--- config.mk ---
export PLATFORM = ihp-sg13g2
export DESIGN_NAME = march_c
export DESIGN_NICKNAME = d
export VERILOG_FILES = /design/src/rtl/march_c.sv
export SDC_FILE = /design/constraint.sdc
export NUM_CORES = 1
export LEC_CHECK = 0
export BUFFER_PORTS_ARGS = -buffer_cell sg13g2_buf_2
export CAP_MARGIN = 20
export CORE_AREA = 17 17 80 83
export CTS_CLUSTER_SIZE = 5
export DETAILED_ROUTE_END_ITERATION = 12
export DIE_AREA = 0 0 97 100
export PLACE_DENSITY = 0.86
export SYNTH_ARGS = -nofsm -noshare
export SYNTH_HDL_FRONTEND = slang
export SYNTH_SLANG_ARGS = --single-unit
--- constraint.sdc ---
create_clock -name clk -period 2.02 [get_ports clk]
set_input_delay 0.101 -clock clk [delete_from_list [all_inputs] [get_ports clk]]
set_output_delay 0.101 -clock clk [all_outputs]
set_load 0.005 [all_outputs]
--- src/rtl/march_c.sv ---
// March C memory-BIST controller for a 2**AW x DW single-port SRAM.
// Issues one op per clock and flags any read mismatch (sticky).
module march_c #(
  parameter int AW = 8,
  parameter int DW = 4
) (
  input  logic          clk,
  input  logic          rst,
  input  logic          en_in,
  input  logic [DW-1:0] dat_in,
  output logic [DW-1:0] dat_out,
  output logic [AW-1:0] addr_out,
  output logic          w_en_out,
  output logic          rst_done,
  output logic          fail
);

  typedef enum logic [3:0] {
    IDLE, E0, E1, E2, E3, E4, E5, E6, DONE
  } st_e;

  localparam logic [DW-1:0] D0 = '0;
  localparam logic [DW-1:0] D1 = '1;

  st_e           state_q;
  logic          ph_q;
  logic [AW-1:0] addr_q;
  logic [DW-1:0] dat_q;
  logic          wen_q;
  logic          done_q;
  logic          fail_q;

  assign dat_out  = dat_q;
  assign addr_out = addr_q;
  assign w_en_out = wen_q;
  assign rst_done = done_q;
  assign fail     = fail_q;

  function automatic logic is_down(input st_e s);
    return (s == E4) || (s == E5);
  endfunction

  function automatic logic two_op(input st_e s);
    return (s == E1) || (s == E2) || (s == E4) || (s == E5);
  endfunction

  function automatic st_e nxt(input st_e s);
    st_e n;
    n = DONE;
    unique case (s)
      E0:      n = E1;
      E1:      n = E2;
      E2:      n = E3;
      E3:      n = E4;
      E4:      n = E5;
      E5:      n = E6;
      default: n = DONE;
    endcase
    return n;
  endfunction

  // Reads are always the first op of an element; r1 only in E2/E5.
  logic [DW-1:0] exp_rd;
  logic [DW-1:0] wr2;
  logic [AW-1:0] last_a;
  logic          at_end;

  assign exp_rd = ((state_q == E2) || (state_q == E5)) ? D1 : D0;
  assign wr2    = ((state_q == E1) || (state_q == E4)) ? D1 : D0;
  assign last_a = is_down(state_q) ? '0 : '1;
  assign at_end = (addr_q == last_a);

  always_ff @(posedge clk or posedge rst) begin
    if (rst) begin
      state_q <= IDLE;
      ph_q    <= 1'b0;
      addr_q  <= '0;
      dat_q   <= '0;
      wen_q   <= 1'b0;
      done_q  <= 1'b0;
      fail_q  <= 1'b0;
    end else begin
      unique case (state_q)
        IDLE: begin
          done_q <= 1'b0;
          if (en_in) begin
            state_q <= E0;
            ph_q    <= 1'b0;
            addr_q  <= '0;
            dat_q   <= D0;
            wen_q   <= 1'b1;
            fail_q  <= 1'b0;
          end
        end
        DONE: begin
          if (!en_in) begin
            state_q <= IDLE;
            done_q  <= 1'b0;
          end
        end
        default: begin
          if (!en_in) begin
            state_q <= IDLE;
            ph_q    <= 1'b0;
            addr_q  <= '0;
            dat_q   <= '0;
            wen_q   <= 1'b0;
            done_q  <= 1'b0;
          end else begin
            if (!wen_q && (dat_in != exp_rd))
              fail_q <= 1'b1;
            if (two_op(state_q) && !ph_q) begin
              ph_q  <= 1'b1;
              wen_q <= 1'b1;
              dat_q <= wr2;
            end else if (at_end) begin
              ph_q  <= 1'b0;
              wen_q <= 1'b0;
              dat_q <= '0;
              if (state_q == E6) begin
                state_q <= DONE;
                addr_q  <= '0;
                done_q  <= 1'b1;
              end else begin
                state_q <= nxt(state_q);
                addr_q  <= is_down(nxt(state_q)) ? '1 : '0;
              end
            end else begin
              ph_q   <= 1'b0;
              wen_q  <= (state_q == E0);
              dat_q  <= '0;
              addr_q <= is_down(state_q) ? addr_q - 1'b1
                                         : addr_q + 1'b1;
            end
          end
        end
      endcase
    end
  end

endmodule

==> results.json, run 1 <==
{
  "vdd_ir_drop_max_v": 0.00302,
  "syn_area_per_cell_um2": 13.5,
  "arrival_ps": 1730,
  "nets": 205,
  "grt_start_max_net_pins": 9,
  "coreArea_um2": 3770,
  "fmax_mhz": 607,
  "drt.antenna.violating_nets": 0,
  "overflow": 0,
  "synth_top_flop_cell": "dfrbpq_1",
  "cts_tree": "done",
  "synth_area_leaders": "dfrbpq_1, o21ai_1, nand2_1",
  "ys_warn_count": 1,
  "fill_cells": 199,
  "report.final.slew_viol_count": 0,
  "final_core_util_pct": 66.9,
  "holdCritPathClass": "in -> reg",
  "totalWireLength_mm": 4.33,
  "insertion_delay_ps": 200,
  "worst-path-max-fanout": 8,
  "switchingPower_uw": 158,
  "io_buffers": 21,
  "status": "finished, final reports clean",
  "grt_pass1_vias": 1189,
  "combPwrFrac_pct": 14.2,
  "drive_gt1_share_pct": 16.1,
  "setup_viol": 0,
  "startpoint_type": "register",
  "seq_area_um2": 833,
  "p_leak_uw": 0.0885,
  "p_seq_share_pct": 66.9,
  "clockPowerShare_pct": 18.9,
  "cts_buffers": 5,
  "wl_per_cell_um": 21.8,
  "period_needed_ps": 1650,
  "cts_root_buffer": "buf_2",
  "grt_pass1_wl_mm": 7.13,
  "rows": 16,
  "critPathCaptureType": "register",
  "syn_area_um2": 2310,
  "fin_skew_ps": 11.8,
  "rr_worst_depth": 7,
  "rsz0062_at_grt": "no",
  "whs_path_depth": 3,
  "path_class": "reg -> reg",
  "tightest_slew_ps": 425,
  "hold_violations": 0,
  "holdWs_ps": 104,
  "relSlewSlack_pct": 83.0,
  "syn_inst": 171,
  "cts.path.max_buffers": 2,
  "antennaDiodeCount": 0,
  "clk_pin_slew_ps": 70,
  "multi_input_area_um2": 1320,
  "netlist.area_leader.share_pct": 36.0,
  "worstPathRequired_ps": 2100,
  "io-pin-count": 22,
  "holdBufCountCts": 0,
  "final_common_cell": "buf_2",
  "drv_fanout": 0,
  "rrSetupSlack_ps": 370,
  "fp.dieH_um": 100,
  "initial_utilization_pct": 61.3,
  "vias": 1286,
  "drt_pass1_iterations": 4,
  "fin_crit_sh_pct": 81.5,
  "synth_nets": 178,
  "dieWidth_um": 97,
  "grtUsageTotal_pct": 6.85,
  "htreeDepth": 2,
  "final_cell_mix": "buf_2, o21ai_1, nand2_1",
  "synth_cell_types": 31,
  "n_tap_cell": 0,
  "synth_top_area_cell": "dfrbpq_1",
  "p_per_area_nw_per_um2": 286,
  "cts_resized": 0,
  "postCtsSetupBuffers": 0,
  "vias_per_cell": 6.46,
  "cts_sinks": 17,
  "maxCapViolCount": 0,
  "p_int_uw": 565,
  "antenna_found_initial": 0,
  "drt_iter0_drc": 100,
  "dp_hpwl_mm": 3.34,
  "gp_congestion": 0.529,
  "seq_area_frac_synth_pct": 36.0,
  "switching_share_pct": 21.9,
  "final.setup.tns_ps": 0,
  "die_area_um2": 9700,
  "total_power_uw": 723,
  "syn_to_final_growth_pct": 9.18,
  "remaining_drc_errors": 0,
  "synth-seq-cells": 17
}
-- worst paths after layout --
check                            from          to
hold / removal                  en_in  state_q[3]
hold reg to reg                  fail        fail
min in group asynchronous         rst    rst_done
setup reg to reg           state_q[3]  state_q[2]
setup / recovery           state_q[3]  state_q[2]
max in group asynchronous         rst  dat_out[2]
-- synthesized netlist by cell type (2+ instances only) --
cell / number
inv_1: 9
and2_1: 3
a21o_1: 5
a21oi_1: 9
nor2b_1: 4
nor3_1: 9
buf_4: 2
nand4_1: 8
a22oi_1: 7
nand2b_2: 2
nor2_1: 18
nand3_1: 7
nand2b_1: 3
dfrbpq_1: 17
or4_1: 4
mux2_1: 3
buf_1: 7
o21ai_1: 21
nand2_1: 19
xnor2_1: 3
-- worst max-delay path, cell delays in order (launching register included) --
cell and delay, ps:
dfrbpq_1 220, buf_1 120, nor2b_1 240, mux2_1 240, a22oi_1 290, nand2b_2 140
or4_1 210, a21oi_1 80
-- per-stage QoR --
| step | cell area (um^2) | worst slack, ps | instances |
|---|---|---|---|
| final | 2520 | 373 | 199 |
| after detailed placement | 2460 | 418 | 191 |
| after global placement | 2460 | 497 | 191 |
| after floorplan | 2310 | 713 | 171 |
| after CTS | 2520 | 391 | 199 |
| after global routing | 2520 | 230 | 199 |
-- final cells by class --
class                   instances  share of cell area, %
clock inverters                 3                  0.647
inverters                       9                   1.94
repair buffers                 31                   10.4
clock buffers                   5                   1.80
flip-flops and latches         17                   33.0
multi-input cells             134                   52.2
-- per-layer routing --
metal / wire length [um] / GRT usage [%]
Metal2: 2190 / 18.0
Metal3: 1930 / 10.6
Metal4: 215 / 0
Metal5: 0 / 0
-- logic make-up (layout without fill, tap and decap cells) --
| family | count (synthesis) | in the layout | share of synthesized area [%] |
|---|---|---|---|
| simple gates | 83 | 83 | 33.0 |
| mux | 3 | 3 | 2.36 |
| buf+inv | 20 | 48 | 6.99 |
| xor+xnor | 4 | 4 | 2.51 |
| flops | 17 | 17 | 36.0 |
| compound gates | 44 | 44 | 19.1 |
-- power groups by stage --
stage | Combinational [uW] | Clock [uW] | Sequential, uW
after CTS | 102 | 141 | 484
after global routing | 115 | 157 | 485
after global placement | 99.4 | 0 | 491
after floorplan | 78.7 | 0 | 487
after detailed placement | 101 | 0 | 491
final | 103 | 137 | 484
-- state kept, by name, summed over array words and instances (netlist names) --
register  flops
addr_out      8
dat_out       1
fail          1
ph_q          1
rst_done      1
state_q       4
w_en_out      1
(Power assumes the default switching activity.)
==> run 2, diff against run 1 <==
- CORE_AREA: 17 17 80 83 -> 17 17 82 85
- DIE_AREA: 0 0 97 100 -> 0 0 99 102
- PLACE_DENSITY: 0.86 -> 0.82
- clock period: 2.02 -> 1.6 ns (I/O delays scaled with it)
==> run 2 against run 1 <==
Against the previous run:
- via count is 6.1% higher
- worst setup slack worse by 200 ps
- wire length is 9.8% higher
- power is 27% higher
- clock skew hardly changed
- sequential cell count stayed put
- non-clock buffer count is 6 higher
- hold slack better by 6.1 ps
- critical path depth stayed put
- fmax is 15% higher
- critical path type unchanged
==> results.json, run 2 (synthesized netlist as in run 1, its figures left out) <==
{
  "fp.dieH_um": 102,
  "largest_reg_flops": 8,
  "n_tap_cell": 0,
  "cts_root_buffer": "buf_2",
  "antennaDiodeCount": 0,
  "htreeDepth": 2,
  "worst-path-max-fanout": 8,
  "nets": 211,
  "holdWs_ps": 110,
  "p_int_uw": 716,
  "maxCapViolCount": 0,
  "die_area_um2": 10100,
  "cts_tree": "done",
  "hold_violations": 0,
  "drt_iter0_drc": 134,
  "clockPowerShare_pct": 18.8,
  "tightest_slew_ps": 268,
  "grt_pass1_vias": 1320,
  "final_cell_mix": "buf_2, o21ai_1, nand2_1",
  "combPwrFrac_pct": 15.1,
  "p_leak_uw": 0.110,
  "startpoint_type": "register",
  "rsz0062_at_grt": "no",
  "drt_pass1_iterations": 5,
  "coreArea_um2": 4130,
  "remaining_drc_errors": 0,
  "dpl_cell_area_um2": 2510,
  "placed_cells_incl_taps": 197,
  "setup_viol": 0,
  "cts_buffers": 5,
  "overflow": 0,
  "final_common_cell": "buf_2",
  "vias": 1364,
  "cts_sinks": 17,
  "cp_common_cell": "o21ai_1",
  "slowest_stage": "dfrbpq_1",
  "path_class": "reg -> reg",
  "postCtsSetupBuffers": 0,
  "holdCritPathClass": "in -> async",
  "switchingPower_uw": 205,
  "drive_gt1_share_pct": 15.6,
  "p_per_area_nw_per_um2": 358,
  "vdd_ir_drop_max_v": 0.00266,
  "worstPathRequired_ps": 1670,
  "fin_skew_ps": 11.5,
  "final_core_util_pct": 62.1,
  "gp_congestion": 0.493,
  "vias_per_cell": 6.65,
  "antenna_found_initial": 0,
  "dieWidth_um": 99,
  "p_seq_share_pct": 66.1,
  "critPathCaptureType": "register",
  "switching_share_pct": 22.2,
  "initial_utilization_pct": 55.9,
  "cts.path.max_buffers": 2,
  "cts_resized": 0,
  "fin_crit_sh_pct": 89.2,
  "report.final.slew_viol_count": 0,
  "arrival_ps": 1500,
  "clk_pin_slew_ps": 60,
  "status": "finished, final reports clean",
  "crit_path_max_incr_delay_ps": 280,
  "io_buffers": 21,
  "grt_start_max_net_pins": 9,
  "dp_hpwl_mm": 3.66,
  "crit_chain": "nor2b_1 > a21oi_2 > a221oi_1 > buf_1 > and2_1 > o21ai_1 > o21ai_1",
  "stdcell_count": 205,
  "drt.antenna.violating_nets": 0,
  "grt_pass1_wl_mm": 7.86,
  "rows": 17,
  "fin_area_um2": 2570,
  "io-pin-count": 22,
  "drv_fanout": 0,
  "fmax_mhz": 701,
  "final.setup.tns_ps": 0,
  "grtUsageTotal_pct": 7.00,
  "holdBufCountCts": 0,
  "syn_to_final_growth_pct": 11.1,
  "period_needed_ps": 1430,
  "insertion_delay_ps": 200,
  "relSlewSlack_pct": 89.3,
  "wl_per_cell_um": 23.2,
  "totalWireLength_mm": 4.76
}
[run 2: cell types whose count changed in the layout (fill, tap and decap cells not counted)]
| cell | previous run | this run |
|---|---|---|
| buf_1 | 10 | 16 |
[run 2: metal layers]
metal   track usage, %  vias up  routed length (um)  share of wire, %
Metal5               0        -                   0                 0
Metal2            18.5      608                2460                52
Metal3            10.2       75                1990                42
Metal1               -      681                   -                 -
Metal4           0.140        0                 306               6.4
[run 2: power groups by stage]
stage | combinational, uW | sequential, uW | clock (uW)
2_1_floorplan | 99.3 | 615 | 0
3_3_place_gp | 133 | 617 | 0
3_5_place_dp | 136 | 618 | 0
4_1_cts | 137 | 608 | 177
5_1_grt | 153 | 609 | 200
6_report | 139 | 608 | 173
[run 2: through the flow]
stage / setup slack (ps) / power (uW)
after floorplan: 293 / 714
after CTS: 201 / 922
after detailed placement: 225 / 754
after global routing: 61.8 / 963
after global placement: 260 / 750
final: 173 / 920
[run 2: final cells by class]
cell class / count / area (um^2)
Sequential cell: 17 / 833
Clock buffer: 5 / 45.4
Multi-Input combinational cell: 134 / 1320
Fill cell: 227 / 1570
Inverter: 9 / 49.0
Clock inverter: 3 / 16.3
Timing Repair Buffer: 37 / 307
[run 2: worst paths after layout]
path | start | end | slack [ps] | depth (start not counted)
min in group clk | en_in | state_q[3] | 120 | 3
setup / recovery | state_q[2] | addr_out[3] | 170 | 7
hold reg to reg | rst_done | rst_done | 310 | 2
max in group asynchronous | rst | state_q[3] | 1180 | 3
hold / removal | rst | addr_out[5] | 110 | 2
setup reg to reg | state_q[2] | addr_out[3] | 170 | 7
[run 2: critical path, delay by kind of cell, from the launching register on]
family	cells	cell delay (ps)
buffers and inverters	1	160
AOI/OAI and AO/OA	4	510
DFF	1	280
and+or+nand+nor	2	360
==> run 3, diff against run 2 <==
--- a/config.mk
+++ b/config.mk
@@ -8,9 +8,10 @@
 export BUFFER_PORTS_ARGS = -buffer_cell sg13g2_buf_2
 export CAP_MARGIN = 20
-export CORE_AREA = 17 17 82 85
+export CORE_AREA = 17 17 81 84
+export CTS_BUF_LIST = sg13g2_buf_8
 export CTS_CLUSTER_SIZE = 5
 export DETAILED_ROUTE_END_ITERATION = 12
-export DIE_AREA = 0 0 99 102
-export PLACE_DENSITY = 0.82
+export DIE_AREA = 0 0 98 101
+export PLACE_DENSITY = 0.84
 export SYNTH_ARGS = -nofsm -noshare
 export SYNTH_HDL_FRONTEND = slang
==> constraint.sdc (replaced) <==
create_clock -name clk -period 1.6 [get_ports clk]
set_input_delay 0.08 -clock clk [delete_from_list [all_inputs] [get_ports clk]]
set_output_delay 0.08 -clock clk [all_outputs]
set_load 0.02 [all_outputs]
==> run 3 against run 2 <==
Against the previous run:
- combinational power increased by 3%
- clock skew decreased by 9.1 ps
- critical path depth decreased by 1
- worst setup slack improved by 19 ps
- clock power increased by 110%
- sequential share of layout area decreased by 0.89 points
- count of clock-buffer cells in the layout unchanged
- hold slack improved by 50 ps
- critical endpoint is now addr_out[6]
- largest power group unchanged
- highest routed layer unchanged
==> results.json, run 3 (synthesized netlist as in run 1, its figures left out) <==
{
  "cts_resized": 0,
  "rrSetupSlack_ps": 190,
  "drt_pass1_iterations": 4,
  "arrival_ps": 1420,
  "hold_violations": 0,
  "report.final.slew_viol_count": 0,
  "holdWs_ps": 160,
  "fp.dieH_um": 101,
  "grt_pass1_wl_mm": 8.00,
  "fin_skew_ps": 2.35,
  "largest_reg_flops": 8,
  "dp_hpwl_mm": 3.57,
  "drt.antenna.violating_nets": 0,
  "rsz0062_at_grt": "no",
  "cts_tree": "done",
  "totalWireLength_mm": 4.67,
  "grtUsageTotal_pct": 7.20,
  "worstPathRequired_ps": 1620,
  "grt_start_max_net_pins": 9,
  "n_tap_cell": 0,
  "drive_gt1_share_pct": 15.6,
  "drv_fanout": 0,
  "worst_r2r_endpoint": "addr_out[6]",
  "worst-path-max-fanout": 7,
  "dieWidth_um": 98,
  "die_area_um2": 9900,
  "relSlewSlack_pct": 88.8,
  "io-pin-count": 22,
  "grt_pass1_vias": 1368,
  "startpoint_type": "register",
  "postCtsSetupBuffers": 0,
  "p_leak_uw": 0.105,
  "final.setup.tns_ps": 0,
  "cts_sinks": 17,
  "io_buffers": 21,
  "antennaDiodeCount": 0,
  "path_class": "reg -> reg",
  "maxCapViolCount": 0,
  "coreArea_um2": 4070,
  "final_cell_mix": "o21ai_1, buf_2, nand2_1",
  "critPathCaptureType": "register",
  "vias_per_cell": 6.69,
  "clk_pin_slew_ps": 30,
  "rr_worst_depth": 6,
  "fin_crit_sh_pct": 88.0,
  "rows": 17,
  "syn_to_final_growth_pct": 14.2,
  "setup.worst_path.end": "addr_out[6]",
  "vdd_ir_drop_max_v": 0.00412,
  "r2r_start": "state_q[0]",
  "gp_congestion": 0.508,
  "setup_viol": 0,
  "drt_iter0_drc": 127,
  "fmax_mhz": 710,
  "remaining_drc_errors": 0,
  "tightest_slew_ps": 281,
  "p_per_area_nw_per_um2": 424,
  "overflow": 0,
  "cp-startpoint": "state_q[0]",
  "cts_root_buffer": "buf_8",
  "cts_buffers": 5,
  "status": "finished, final reports clean",
  "vias": 1371,
  "holdBufCountCts": 0,
  "holdCritPathClass": "in -> async",
  "stdcell_count": 205,
  "nets": 211,
  "cts.path.max_buffers": 2,
  "initial_utilization_pct": 56.8,
  "insertion_delay_ps": 140,
  "htreeDepth": 2,
  "antenna_found_initial": 0,
  "placed_cells_incl_taps": 197,
  "wl_per_cell_um": 22.8,
  "period_needed_ps": 1410
}
run 3: changes by cell type in the layout (fill, tap and decap cells not counted):
cell   change
buf_2      -5
buf_8      +5
run 3: critical path, cell delays in order (launching register included):
cell and delay (ps):
dfrbpq_1 260, xor2_1 260, a21oi_2 130, a22oi_1 210, nand2_2 150, or4_1 230
nand4_1 50
run 3: worst min path at each step:
stage	startpoint	to	cells past startpoint
4_1_cts	rst	rst_done	2
3_5_place_dp	en_in	state_q[3]	3
2_1_floorplan	en_in	state_q[3]	2
6_report	rst	rst_done	2
3_3_place_gp	fail	fail	2
5_1_grt	rst	rst_done	2
run 3: routing by layer:
metal,wire length (um),GRT usage [%],share of wire [%],vias to the layer above
Metal4,370,0.527,7.9,0
Metal5,0,0,0,-
Metal3,2020,11.0,43,71
Metal2,2280,18.0,49,615
Metal1,-,-,-,685
run 3: stage by stage:
stage | setup WS, ps | total power (uW) | util [%] | instance area [um^2]
finish | 191 | 1120 | 64.8 | 2640
global route | 73.1 | 1170 | 64.8 | 2640
CTS | 221 | 1130 | 64.8 | 2640
detailed placement | 237 | 762 | 61.5 | 2510
global placement | 284 | 757 | 61.5 | 2510
floorplan | 293 | 723 | - | 2310
run 3: final cells by class:
type / count / area, um^2
fill: 206 / 1430
multi-input combinational: 134 / 1320
sequential: 17 / 833
timing repair buffer: 37 / 307
clock buffer: 5 / 118
inverter: 9 / 49.0
clock inverter: 3 / 16.3
run 3: power breakdown:
part / switching (uW) / internal, uW
logic: 87.9 / 54.7
clock network: 123 / 235
registers: 19.0 / 599
total: 230 / 889
